$ cat config.mk
export PLATFORM = asap7
export DESIGN_NAME = calc_cu
export DESIGN_NICKNAME = d
export VERILOG_FILES = /design/src/rtl/calc_cu.sv
export SDC_FILE = /design/constraint.sdc
export NUM_CORES = 1
export LEC_CHECK = 0
export BUFFER_PORTS_ARGS = -buffer_cell BUFx3_ASAP7_75t_R
export CAP_MARGIN = 20
export CORE_MARGIN = 1.2
export CORE_UTILIZATION = 40
export CORNER = TC
export CTS_CLUSTER_SIZE = 24
export DETAILED_ROUTE_END_ITERATION = 8
export MAX_ROUTING_LAYER = M5
export PLACE_DENSITY = 0.73
export RECOVER_POWER = 100
export SYNTH_ARGS = -nofsm -noshare
export SYNTH_HDL_FRONTEND = slang
export SYNTH_SLANG_ARGS = --single-unit
$ cat constraint.sdc
# times in ps, capacitances in fF
create_clock -name clk -period 250 [get_ports clk]
set_input_delay 0 -clock clk [delete_from_list [all_inputs] [get_ports clk]]
set_output_delay 0 -clock clk [all_outputs]
set_load 2 [all_outputs]
$ cat src/rtl/calc_cu.sv
// calc_cu: Moore controller for the 4-bit calculator datapath.
// A go request clears R0, loads in1/in2 into R1/R2, runs the latched opcode
// into R3, then presents R3 on the output with done high until go drops.
// Control outputs are registered: each edge loads the decode of the state
// being entered, so they always match the decode of the current cs.
module calc_cu #(
   parameter logic [1:0] ZERO_ADDR = 2'b00,
   parameter logic [1:0] A_ADDR    = 2'b01,
   parameter logic [1:0] B_ADDR    = 2'b10,
   parameter logic [1:0] RES_ADDR  = 2'b11
) (
   input  logic       clk,
   input  logic       rst,
   input  logic       go,
   input  logic [1:0] op,
   output logic [1:0] s1,
   output logic [1:0] wa,
   output logic       we,
   output logic [1:0] raa,
   output logic       rea,
   output logic [1:0] rab,
   output logic       reb,
   output logic [1:0] c,
   output logic       s2,
   output logic       done,
   output logic       busy,
   output logic [2:0] cs
);

   typedef enum logic [2:0] {
      IDLE  = 3'b000,
      INIT  = 3'b001,
      LOAD1 = 3'b010,
      LOAD2 = 3'b011,
      EXEC  = 3'b100,
      DONE  = 3'b101
   } state_t;

   typedef struct packed {
      logic [1:0] s1;
      logic [1:0] wa;
      logic       we;
      logic [1:0] raa;
      logic       rea;
      logic [1:0] rab;
      logic       reb;
      logic [1:0] c;
      logic       s2;
      logic       done;
      logic       busy;
   } ctl_t;

   state_t     st;
   logic [1:0] op_r;
   ctl_t       ctl_q;

   // Sequencing: every non-IDLE/DONE state advances unconditionally.
   function automatic state_t next_of(input state_t s, input logic g);
      state_t n;
      n = IDLE;
      case (s)
         IDLE:    n = g ? INIT : IDLE;
         INIT:    n = LOAD1;
         LOAD1:   n = LOAD2;
         LOAD2:   n = EXEC;
         EXEC:    n = DONE;
         DONE:    n = g ? DONE : IDLE;
         default: n = IDLE;
      endcase
      return n;
   endfunction

   // Per-state control word; anything not set stays zero.
   function automatic ctl_t decode(input state_t s, input logic [1:0] opc);
      ctl_t k;
      k = '0;
      case (s)
         INIT: begin
            k.s1 = 2'b01; k.wa = ZERO_ADDR; k.we = 1'b1; k.busy = 1'b1;
         end
         LOAD1: begin
            k.s1 = 2'b11; k.wa = A_ADDR; k.we = 1'b1; k.busy = 1'b1;
         end
         LOAD2: begin
            k.s1 = 2'b10; k.wa = B_ADDR; k.we = 1'b1; k.busy = 1'b1;
         end
         EXEC: begin
            k.rea = 1'b1; k.raa = A_ADDR; k.reb = 1'b1; k.rab = B_ADDR;
            k.c = opc; k.s1 = 2'b00; k.wa = RES_ADDR; k.we = 1'b1;
            k.busy = 1'b1;
         end
         DONE: begin
            // R3 + R0 (zero) through the ALU puts the result on the output.
            k.rea = 1'b1; k.raa = RES_ADDR; k.reb = 1'b1; k.rab = ZERO_ADDR;
            k.c = 2'b00; k.s2 = 1'b1; k.done = 1'b1;
         end
         default: k = '0;
      endcase
      return k;
   endfunction

   // State, opcode latch and registered control outputs.
   always_ff @(posedge clk) begin
      if (rst) begin
         st    <= IDLE;
         op_r  <= 2'b00;
         ctl_q <= decode(IDLE, 2'b00);
      end else begin
         st    <= next_of(st, go);
         if (st == IDLE && go)
            op_r <= op;
         // op_r is already settled whenever EXEC is the state being entered.
         ctl_q <= decode(next_of(st, go), op_r);
      end
   end

   assign cs   = st;
   assign s1   = ctl_q.s1;
   assign wa   = ctl_q.wa;
   assign we   = ctl_q.we;
   assign raa  = ctl_q.raa;
   assign rea  = ctl_q.rea;
   assign rab  = ctl_q.rab;
   assign reb  = ctl_q.reb;
   assign c    = ctl_q.c;
   assign s2   = ctl_q.s2;
   assign done = ctl_q.done;
   assign busy = ctl_q.busy;

endmodule
Word-level counts from Yosys, hierarchy flattened

Cells that the tools add are included.

Input bits: 5
Bits in registers: 21
Output and inout bits: 19
Logic and storage cells: 34

Muxes and demuxes: 8
Reductions and logical operators: 3
Equal/unequal tests: 10

Operators by type and width:

| operator             | number |
|---|---|
| $pmux W5 S4          | 1 |
| $pmux W3 S6          | 1 |
| $pmux W8 S2          | 1 |
| $eq A3 B2 Y1 const B | 4 |
| $eq A3 B3 Y1 const B | 4 |
| $eq A3 B1 Y1 const B | 2 |
| $mux W3              | 2 |
| $reduce_or A4 Y1     | 1 |
| $logic_not A3 Y1     | 1 |
| $mux W1              | 2 |
| $mux W2              | 1 |
| $logic_and A1 B1 Y1  | 1 |

Depth between registers and ports, before layout

Gate-level depths: netlist (run 1).

Word-level depth: 6
Gate-level depth with buffers: 4
Mapped depth without buffers: 3

Worst setup path before layout (run 1)

OpenSTA, ideal clock, no wires.

Kind: reg-to-reg
Start: register st[0] (netlist: cs[0])
End: register op_r[0]
Buffers on the path: 0
Arrival time: 156.8 ps
Required time: 232.2 ps
Stages on the path, launching flop included: 4
Path slack: 75.4 ps
Period minus slack after synthesis: 174.6 ps
Library setup time: 17.8 ps
Path through: DFFHQNx1 -> AND4x2 -> AND2x2 -> OA21x2

Cells in the longest elaborated chain, start to end: 2

Ends and longest elaborated chain:

| element                | line | text |
|---|---|---|
| from (decl)            | 53   | `state_t st;` |
| from (signal assigned) | 109  | `st <= next_of(st, go);` |
| $logic_not A3 Y1       | 110  | `if (st == IDLE && go)` |
| $logic_and A1 B1 Y1    | 110  |  |
| to (signal assigned)   | 111  | `op_r <= op;` |
| to (decl)              | 54   | `logic [1:0] op_r;` |

No other way between the ends.
A chain may end at the register's enable or synchronous reset.

Final worst setup path (run 1)

Start: register st[2] (netlist: cs[2])
End: register op_r[1]

The elaborated chain is that of the path after synthesis.

==> results.md, run 1 <==
- The flow ran to the end, and the final reports show no timing, DRC or antenna violations.
- The worst slew margin relative to its limit is 75.6%.
- The region available for standard cell placement spans 21.8 um2.
- CTS built an H-tree with a depth of 1.
- The tool flagged a number of max-cap violations equal to 0.
- The final non-filler cell total is 128.
- Clock-pin slew was measured on the worst setup and hold paths at 28 ps.
- In the synthesized netlist, the number of instances is 70.
- Cells with a size suffix above 1 make up 47.9% of the layout.
- For this run, global-route usage on M2 was measured as 6.30%.
- The total number of vias is 584.
- After synthesis, the netlist uses 20 different library cells.
- The clock network power share is 23.7%.
- The sequential group share of total power is 57.1%.
- The routability-driven placement congestion ratio is 0.438.
- The number of failing hold endpoints at the final stage is 0.
- The worst endpoint required time is 282 ps.
- Summed over all nets, the switching power comes to 0.0421 mW.
- The utilization of the core after routing is 54.3%.
- Between clock sinks in the finished design, the worst skew comes to 3.57 ps.
- The type of origin of the critical path is a flop.
- Using the TritonRoute via totals, the vias-per-cell ratio works out to 4.56.
- The sequential-to-total area share from yosys stat is 53.8%.
- The number of clock sinks is 17.
- Setup repair after global routing left no endpoint under its margin.
- The number of standard-cell rows in the floorplan is 17.
- The biggest cell delay along the critical path is 87 ps.
- The number of port buffers is 22.
- Once placement completed, the tool counted placed cells totaling 120.
- STA classifies the critical path endpoint as a flop.
- For this run, global-route usage on M4 was measured as 1.23%.
- The tree is rooted in a BUFx2_ASAP7_75t_R.
- The sum of negative setup slack is 0 ps.
- The total buffers and inverters traversed by the critical path is 0.
- For the pin with the worst max-slew slack, the measured transition is 78.0 ps.
- The final number of setup-violating endpoints is 0.
- The die span in x is 7.20 um.
- The cell-internal power is 0.122 mW.
- The number of diodes added for antenna fixing is 0.
- Of the total power, combinational logic draws 19.2%.
- Summed over all layers, the global routing overflow is 0.
- The cell type of the slowest stage on the worst timing path is DFFHQNx1_ASAP7_75t_R.
- The area of the mapped netlist is 9.22 um2.
- Power spread over the standard cell area amounts to 13900 nW/um2.
- The total of flip-flops plus latches after synthesis is 17.
- Total power for the finished layout comes to 0.165 mW.
- The fill cell total of the finished layout is 132.
- In this run switching power makes up 25.6% of total power.
- Wires add up to 129 um.
- The detail route stage leaves a number of antenna-violating nets equal to 0.
- The worst hold-check slack is 1.50 ps.
- For this design the static power due to leakage is 10.4 nW.
- The final clock period utilization by the worst path is 79.9%.
- The clock tree from TritonCTS is built.
- 24 I/O pins were placed.
- The max-slew violation count is 0.
- Buffers inserted during clock tree synthesis total 3.
- Walking the worst path, the cells encountered are AND4x1 > AND2x2 > OA21x2.
- The initial detailed-routing violation count is 4.
- The number of detailed-route iterations in the first pass is 2.
- The count of cells resized by post-cts repair is 0.
- The type of the tightest min-delay check is in -> reg.
- The layout overhead on the synthesized area is 28.5%.
- For this run, design rule violations remaining after detail routing come to 0.
- The most common library cell in the layout ignoring fill and taps is BUFx2_ASAP7_75t_R.
- The final routed wire length divided by cell count is 1.01 um.
- The clock latency reported for the late side of the worst-skew pair is 43 ps.
- The library cells used most frequently in the layout, excluding fill and tap cells, are 25 x BUFx2_ASAP7_75t_R, 17 x DFFHQNx1_ASAP7_75t_R, 15 x INVx1_ASAP7_75t_R.
- Synthesis produced a netlist with a net count of 75.
- The maximum number of pins on one net before global-route repair is 11.
- Measured along the y axis, the die boundary spans 7.20 um.
- Summing all multi-input logic gate instances after layout gives 2.77 um2.
- The minimum clock period is 200 ps.
- The peak supply drop is 4.93 mV.
- M2 is the most crowded layer.
- The cell family contributing the most delay on the critical path is flip-flops.
- The starting utilization of the core area is 42.2%.
- No sink is reached through more buffers than the 2 on the longest clock path.
- The floorplan step defined a die boundary enclosing 51.8 um2.
- The wire length of the first global-routing pass is 216 um.
- The worst setup path category is reg -> reg.
- The total global-route track usage is 4.29%.
- Based on the critical path, the design can be clocked at up to 5010 MHz.
- The M3 track demand over resource in global routing is 6.14%.
- The half-perimeter wire length after placement is 104 um.
- The via count of the first global-routing pass is 516.
- Registers take 4.96 um2.
- The worst endpoint data arrival time is 232 ps.
- In this run the worst path has a maximum fanout of 8.
- Across all register-to-register paths, the minimum setup slack is 50 ps.
- For this run, the number of Yosys warnings is 1.
- The net count of the finished layout is 100.
- The average footprint of a synthesized cell is 0.132 um2.
kinds of logic (layout without fill, tap and decap cells):
kind of cell | Yosys count | count (layout) | share of synthesized area [%]
AOI/OAI and AO/OA | 6 | 6 | 6.33
xor gates and xnor gates | 1 | 1 | 1.74
buffers and inverters | 23 | 47 | 15.5
DFF | 17 | 17 | 53.8
other | 1 | 1 | 0.475
and+or+nand+nor | 22 | 22 | 22.2
registers in the layout, summed over array words and instances, names as in the netlist:
signal	cells
s2	1
we	1
busy	1
c	2
cs	3
wa	2
raa	2
s1	2
op_r	2
rab	1
through the flow:
| stage | cell area, um2 | worst slack (ps) |
|---|---|---|
| 2_1_floorplan | 9.21 | 75.4 |
| 3_3_place_gp | 11.5 | 56.7 |
| 3_5_place_dp | 11.5 | 54.0 |
| 4_1_cts | 12.1 | 53.0 |
| 5_1_grt | 11.8 | 42.0 |
| 6_report | 11.8 | 50.3 |
worst reg2reg max path: stages (launching register included):
cell                  delay, ps
DFFHQNx1_ASAP7_75t_R         87
AND4x1_ASAP7_75t_R           55
AND2x2_ASAP7_75t_R           27
OA21x2_ASAP7_75t_R           20
per-layer routing:
metal,wire length (um),vias to the layer above,share of wire (%)
M1,-,255,-
M2,47,276,36
M3,61,37,47
M4,8,16,6.2
M5,12,0,9.3
M6,0,0,0
M7,0,-,0
power by group through the flow:
stage | clock network, mW | registers, mW | logic, mW
finish | 0.0390 | 0.0939 | 0.0316
global route | 0.0421 | 0.0945 | 0.0335
CTS | 0.0397 | 0.0942 | 0.0342
detailed placement | 0 | 0.0977 | 0.0331
global placement | 0 | 0.0976 | 0.0329
floorplan | 0 | 0.0955 | 0.0264
area by class of cell:
class	instances	area share, %
inverters	17	6.90
clock buffers	4	2.46
repair buffers	26	16.6
well taps	34	8.37
flip-flops and latches	17	41.9
tie cells	1	0.369
multi-input cells	29	23.4
cells in the mapped netlist:
library cell | number | area (um2)
AND2x2_ASAP7_75t_R | 5 | 0.437
AND3x1_ASAP7_75t_R | 3 | 0.262
AND3x2_ASAP7_75t_R | 1 | 0.102
AND4x1_ASAP7_75t_R | 2 | 0.204
AND4x2_ASAP7_75t_R | 2 | 0.233
AO21x1_ASAP7_75t_R | 3 | 0.262
BUFx2_ASAP7_75t_R | 4 | 0.292
BUFx6f_ASAP7_75t_R | 2 | 0.292
DFFHQNx1_ASAP7_75t_R | 17 | 4.96
INVx1_ASAP7_75t_R | 13 | 0.569
INVx2_ASAP7_75t_R | 3 | 0.175
INVx5_ASAP7_75t_R | 1 | 0.102
NOR2x1_ASAP7_75t_R | 4 | 0.350
OA211x2_ASAP7_75t_R | 1 | 0.117
OA21x2_ASAP7_75t_R | 2 | 0.204
OR2x2_ASAP7_75t_R | 2 | 0.175
OR3x1_ASAP7_75t_R | 2 | 0.175
OR4x1_ASAP7_75t_R | 1 | 0.102
TIELOx1_ASAP7_75t_R | 1 | 0.0437
XOR2x2_ASAP7_75t_R | 1 | 0.160
timing repair:
| action | CTS | global route |
|---|---|---|
| hold buffers | 4 | 0 |
| hold endpoints to repair | 13 | 0 |
| endpoints found under the setup margin | 0 | 0 |
| setup buffers | 0 | 0 |
final timing paths:
kind	start	end	depth (start not counted)
worst max register to register	cs[2]$_SDFF_PP0_	op_r[1]$_SDFFE_PP0P_	3
worst max-delay path	cs[2]$_SDFF_PP0_	op_r[1]$_SDFFE_PP0P_	3
worst min register to register	op_r[0]$_SDFFE_PP0P_	c[0]$_SDFF_PP0_	1
worst min-delay path	rst	rab[1]$_SDFF_PP0_	4
Note: power is estimated with default switching activity, not from simulation.
==> run 2: changes to the inputs <==
--- a/config.mk
+++ b/config.mk
@@ -13,7 +13,7 @@
 export CTS_CLUSTER_SIZE = 24
 export DETAILED_ROUTE_END_ITERATION = 8
 export MAX_ROUTING_LAYER = M5
-export PLACE_DENSITY = 0.73
+export PLACE_DENSITY = 0.76
 export RECOVER_POWER = 100
 export SYNTH_ARGS = -nofsm -noshare
 export SYNTH_HDL_FRONTEND = slang
==> constraint.sdc (replaced) <==
# times in ps, capacitances in fF
create_clock -name clk -period 160 [get_ports clk]
set_input_delay 0 -clock clk [delete_from_list [all_inputs] [get_ports clk]]
set_output_delay 0 -clock clk [all_outputs]
set_load 2 [all_outputs]
==> results.md, run 2 (same netlist as run 1, synthesis figures left out) <==
- The run finished, with violations left.
- The number of detailed-route iterations in the first pass is 2.
- The final-stage net count is 115.
- The top-level I/O count is 24.
- Once the floorplan was initialized, standard cells occupied 42.2% of the core.
- The min-delay analysis places its worst path in the category in -> reg.
- For this run, design rule violations remaining after detail routing come to 0.
- The power density relative to cell area is 20500 nW/um2.
- The highest clock rate is 5700 MHz.
- The most common library cell in the layout ignoring fill and taps is BUFx2_ASAP7_75t_R.
- The number of diodes added for antenna fixing is 0.
- The checks that failed: setup timing.
- The worst endpoint required time is 160 ps.
- The biggest cell delay along the critical path is 65 ps.
- The analysis attributes to cell leakage a power of 14.4 nW.
- Setup violations remaining at the end of the flow were counted as 12.
- The area used by multi-input combinational logic is 2.95 um2.
- The worst setup path is launched from a flop.
- Counting the fill cells in the layout gives 114.
- The placed instance area is 12.5 um2.
- The most repeated library cell on the critical path is BUFx6f_ASAP7_75t_R.
- The number of H-tree levels is 1.
- Traced cell by cell, the critical path runs through BUFx6f > INVx5 > BUFx6f > BUFx6f.
- The floorplan step defined a die boundary enclosing 51.8 um2.
- The number of maximum-capacitance violations is 0.
- The category of the worst setup path capture point is a primary output.
- Summed over all layers, the routed wires come to 157 um.
- The max-slew violation count is 0.
- The clock skew is 3.09 ps.
- The count of cells in the finished layout, fillers not included, comes to 143.
- The clock latency reported for the late side of the worst-skew pair is 44 ps.
- Dividing the detail-routed wire length by the instance count gives 1.10 um.
- The via count of the first global-routing pass was 618.
- The clock transition at the registers of the reported paths is 28 ps.
- Measured along the x axis, the die boundary spans 7.20 um.
- The worst slew margin relative to its limit is 87.9%.
- The floorplan core area is 21.8 um2.
- For the pin with the worst max-slew slack, the measured transition is 38.6 ps.
- Routability-driven placement finished with a final weighted congestion of 0.470.
- The number of failing hold endpoints at the final stage is 0.
- The layout overhead on the synthesized area is 50.9%.
- The worst path in the final design needs a cycle of 175 ps, including I/O delays and setup.
- The sequential cells in the finished layout cover a total of 4.96 um2.
- The total number of vias is 636.
- The maximum fanout along the worst path is 6.
- Cells fill 63.8% of the core in the end.
- The worst endpoint data arrival time is 175 ps.
- The ratio of cells with drive above 1 in the final layout is 58.7%.
- The finished cells cover 13.9 um2.
- The cell sitting at the root of the clock tree is a BUFx2_ASAP7_75t_R.
- Among all stages on the critical path, the largest delay is contributed by DFFHQNx1_ASAP7_75t_R.
- In this run the deepest clock path goes through 2 buffers.
- The top cell types in the final layout, fill and taps aside, are 24 x BUFx2_ASAP7_75t_R, 17 x DFFHQNx1_ASAP7_75t_R, 13 x INVx1_ASAP7_75t_R.
- Counting every sink on the clock net gives 17.
- Entering global routing, the biggest net connects 11 pins.
- For this run the aggregate overflow at the end of global routing stands at 0.
- In the post-route analysis, the smallest setup slack over all paths is -15.4 ps.
- The worst setup path category is reg -> out.
- The total instance count after detailed placement is 129.
- The number of clock buffers inserted by TritonCTS is 3.
- The final critical path takes up 110% of the cycle.
- After routing, the total negative slack on setup checks comes to -131 ps.
- IR analysis of the VDD net gives a maximum drop of 8.38 mV.
- The wire length of the first global-routing pass is 249 um.
- The total global-route track usage is 5.09%.
- The vertical extent of the die is 7.20 um.
- The number of standard-cell rows in the floorplan is 17.
- The average via count per standard cell is 4.45.
- After legalization and detailed placement, the total HPWL measured 122 um.
- The initial detailed-routing violation count is 14.
- Input and output buffers added on the ports amount to 22.
- TritonCTS built the clock tree.
- Setup repair after global routing could not meet its margin everywhere.
- Power comes to 0.286 mW.
- The post-route antenna net violation count is 0.
- The flip-flop count of the largest register, all copies and words added is 3.
## run 2: final timing paths
check | cells after the start | start | slack [ps] | end
worst max-delay path | 4 | cs[2]$_SDFF_PP0_ | -15 | cs[2]
worst min-delay path | 4 | rst | 2 | cs[1]$_SDFF_PP0_
worst max register to register | 4 | cs[2]$_SDFF_PP0_ | -14 | c[1]$_SDFF_PP0_
worst min register to register | 1 | op_r[1]$_SDFFE_PP0P_ | 58 | c[1]$_SDFF_PP0_
## run 2: per-layer routing
layer / routed length, um / track usage (%) / up-vias
M7: 0 / - / -
M6: 0 / - / 0
M5: 10 / 2.61 / 0
M4: 11 / 1.64 / 14
M3: 73 / 7.33 / 36
M2: 61 / 7.71 / 301
M1: - / - / 285
## run 2: area by class of cell
cell class,instances,share of cell area (%)
Tap cell,34,7.13
Inverter,17,6.39
Timing Repair Buffer,41,27.3
Tie cell,1,0.314
Multi-Input combinational cell,29,21.2
Sequential cell,17,35.6
Clock buffer,4,2.10
## run 2: worst max-delay path, delay by kind of cell, from the launching register on
family                 cells  cell delay (ps)
buffers and inverters      4               66
DFF                        1               65
## run 2: power by group
group | switching (mW) | leakage [nW] | internal (mW)
clock network | 0.0374 | 0.273 | 0.0255
logic | 0.0326 | 10.4 | 0.0462
registers | 0.00461 | 3.79 | 0.139
## run 2: what timing repair did
action | in CTS | in global routing
gates resized for setup | 6 | 5
pin swaps | 2 | 6
endpoints found under the setup margin | 11 | 15
setup buffers | 2 | 3
cloned | 0 | 0
endpoints found under the hold margin | 13 | 0
hold buffers | 5 | 0
## run 2: metrics by stage
| step | worst slack [ps] | hold WS, ps |
|---|---|---|
| 2_1_floorplan | -12.2 | 15.6 |
| 3_3_place_gp | -6.20 | 34.7 |
| 3_5_place_dp | -10.1 | 35.0 |
| 4_1_cts | -15.7 | 0.363 |
| 5_1_grt | -24.0 | 1.65 |
| 6_report | -15.4 | 1.83 |
==> run 3: changes to the inputs <==
--- a/config.mk
+++ b/config.mk
@@ -7,7 +7,7 @@
 export LEC_CHECK = 0
 export BUFFER_PORTS_ARGS = -buffer_cell BUFx3_ASAP7_75t_R
 export CAP_MARGIN = 20
-export CORE_MARGIN = 1.2
+export CORE_MARGIN = 3
 export CORE_UTILIZATION = 40
 export CORNER = TC
 export CTS_CLUSTER_SIZE = 24
@@ -15,6 +15,7 @@
 export MAX_ROUTING_LAYER = M5
 export PLACE_DENSITY = 0.76
 export RECOVER_POWER = 100
+export REMOVE_ABC_BUFFERS = 1
 export SYNTH_ARGS = -nofsm -noshare
 export SYNTH_HDL_FRONTEND = slang
 export SYNTH_SLANG_ARGS = --single-unit
==> results.md, run 3 (same netlist as run 1, synthesis figures left out) <==
- After detailed routing, the average wire length per cell comes to 1.53 um.
- With fillers left out, the area of the finished cells amounts to 14.1 um2.
- The number of clock sinks is 17.
- The vertical extent of the die is 10.8 um.
- The routability-driven placement congestion ratio is 0.474.
- At the end of the flow, the number of nets in the layout was 116.
- Of all nets on the critical path, the largest fanout is 6.
- The number of remaining DRC errors is 0.
- Setup repair after global routing could not meet its margin everywhere.
- The worst slew margin relative to its limit is 88.0%.
- The starting utilization of the core area is 44.9%.
- The layout overhead on the synthesized area is 53.5%.
- The final number of setup-violating endpoints is 16.
- The number of detailed-route iterations in the first pass is 2.
- The via count of the first global-routing pass is 614.
- At the pin with the least slew margin, the transition time is 38.4 ps.
- The checks that failed: setup timing.
- The peak supply drop is 8.36 mV.
- The power density relative to cell area is 22400 nW/um2.
- After clock tree synthesis, the clock-pin slew on the worst setup and hold paths is 31 ps.
- The clock skew is 3.86 ps.
- In this design, the stage delay of the slowest critical-path cell is 65 ps.
- The total instance count after detailed placement is 126.
- The library cell used most frequently in the layout, excluding fill and tap cells, is BUFx2_ASAP7_75t_R.
- The analysis attributes to cell leakage a power of 15.1 nW.
- The worst setup path is captured at a primary output.
- The number of standard-cell rows in the floorplan is 16.
- Clock latency on the worst-skew pair, taken at its later pin, is 45 ps.
- STA classifies the critical path startpoint as a flop.
- The floorplan core area is 20.5 um2.
- The critical path goes through BUFx6f > INVx5 > BUFx6f > BUFx6f.
- The clock tree root buffer cell is BUFx2_ASAP7_75t_R.
- The worst endpoint data arrival time is 177 ps.
- TritonCTS created 3 clock buffers.
- Summed over all failing endpoints, the final setup total negative slack is -180 ps.
- The type of the tightest min-delay check is in -> reg.
- The flip-flop count of the largest register, all copies and words added is 3.
- Entering global routing, the biggest net connects 11 pins.
- Among the stages of the critical path, the cell type that occurs most often is BUFx6f_ASAP7_75t_R.
- Once placement finished, the instance area stood at 12.4 um2.
- The final clock period utilization by the worst path is 111%.
- The tool flagged a number of max-cap violations equal to 0.
- Cells with a size suffix above 1 make up 59.1% of the layout.
- The die span in x is 10.8 um.
- The final setup slack of the worst path is -17.4 ps.
- Total power for the finished layout comes to 0.317 mW.
- After detailed routing, the total wire length is 217 um.
- The count of buffers added on input and output ports is 22.
- For the worst setup path, the data required time is 160 ps.
- The worst setup path category is reg -> out.
- The number of buffers on the longest clock path is 2.
- The total grt overflow is 0.
- The clock tree from TritonCTS is built.
- The library cells used most frequently in the layout, excluding fill and tap cells, are 24 x BUFx2_ASAP7_75t_R, 17 x DFFHQNx1_ASAP7_75t_R, 13 x INVx1_ASAP7_75t_R.
- In this run, the number of DRC markers left after iteration 0 of detailed routing was 12.
- Pin placement for this block handled 24 I/O pins.
- The largest individual stage delay along the critical path comes from the cell DFFHQNx1_ASAP7_75t_R.
- The die covers 117 um2.
- In this run the number of H-tree levels came out at 1.
- The highest clock rate is 5640 MHz.
- Excluding fillers, the count of instances in the completed layout stands at 142.
- The kind of cell with the highest combined delay along the critical path is buffers and inverters.
- Dividing the detail-routed via count by the number of cells gives 4.56.
- The number of failing hold endpoints at the final stage came to 0.
- The wire length of the first global-routing pass is 312 um.
- For this run, the total global-route usage over all layers was measured as 2.98%.
- The routed design could run at a clock period as short as 177 ps.
- The repair_antennas step left the layout with diodes totalling 0.
- The final route contains 647 vias.
- Once detail routing completed, the nets flagged for antenna violations numbered 0.
- The total buffers and inverters traversed by the critical path is 4.
- The HPWL after detailed placement is 159 um.
- The run finished, with violations left.
- The max-slew violation count was 0.
[run 3: cell types whose count changed in the layout (fill, tap and decap cells not counted)]
cell,delta
INVx4_ASAP7_75t_R,-1
BUFx10_ASAP7_75t_R,+1
BUFx6f_ASAP7_75t_R,+4
INVx3_ASAP7_75t_R,+1
AND3x4_ASAP7_75t_R,-1
BUFx3_ASAP7_75t_R,-3
AND3x2_ASAP7_75t_R,+1
BUFx4f_ASAP7_75t_R,-1
[run 3: path summary, 6_finish.rpt]
path	endpoint	slack (ps)	startpoint	cells after the start
setup / recovery	cs[2]	-17	cs[2]$_SDFF_PP0_	4
hold / removal	s1[0]$_SDFF_PP0_	4	go	3
setup reg to reg	c[1]$_SDFF_PP0_	-17	cs[1]$_SDFF_PP0_	4
hold reg to reg	c[1]$_SDFF_PP0_	58	op_r[1]$_SDFFE_PP0P_	1
[run 3: report_power, final]
| group | switching (mW) | internal (mW) | total (mW) |
|---|---|---|---|
| Combinational | 0.0354 | 0.0523 | 0.0877 |
| Sequential | 0.00426 | 0.139 | 0.143 |
| Clock | 0.0404 | 0.0455 | 0.0859 |
[run 3: worst register-to-register path: stages, from the launching register on]
cell,delay (ps)
DFFHQNx1_ASAP7_75t_R,58
BUFx3_ASAP7_75t_R,27
BUFx6f_ASAP7_75t_R,20
OR4x1_ASAP7_75t_R,48
NOR2x1_ASAP7_75t_R,14
[run 3: layout make-up]
class                      count  area [um2]
multi-input combinational     29        2.84
fill                         108        6.39
clock buffer                   4       0.423
sequential                    17        4.96
tie                            1      0.0437
tap                           32       0.933
inverter                      17       0.875
timing repair buffer          42        4.07
[run 3: through the flow]
step / util, % / setup WS, ps / hold WS [ps]
final: 68.9 / -17.4 / 4.04
after global routing: 68.9 / -24.3 / 1.58
after CTS: 69.0 / -15.1 / 2.89
after detailed placement: 60.2 / -12.0 / 35.2
after global placement: 60.2 / -8.14 / 34.6
after floorplan: - / -29.3 / 15.6
[run 3: what timing repair did]
item	in CTS	in global routing
hold buffers	5	0
gates cloned	0	0
resized for setup	13	2
pin swaps	5	5
setup endpoints to repair	12	17
setup buffers	6	1
endpoints found under the hold margin	13	0
[run 3: metal layers]
layer / routed length [um] / GRT usage [%] / vias to the layer above
M1: - / - / 287
M2: 79 / 3.94 / 302
M3: 102 / 4.47 / 42
M4: 20 / 1.09 / 16
M5: 14 / 1.74 / 0
M6: 0 / - / 0
M7: 0 / - / -
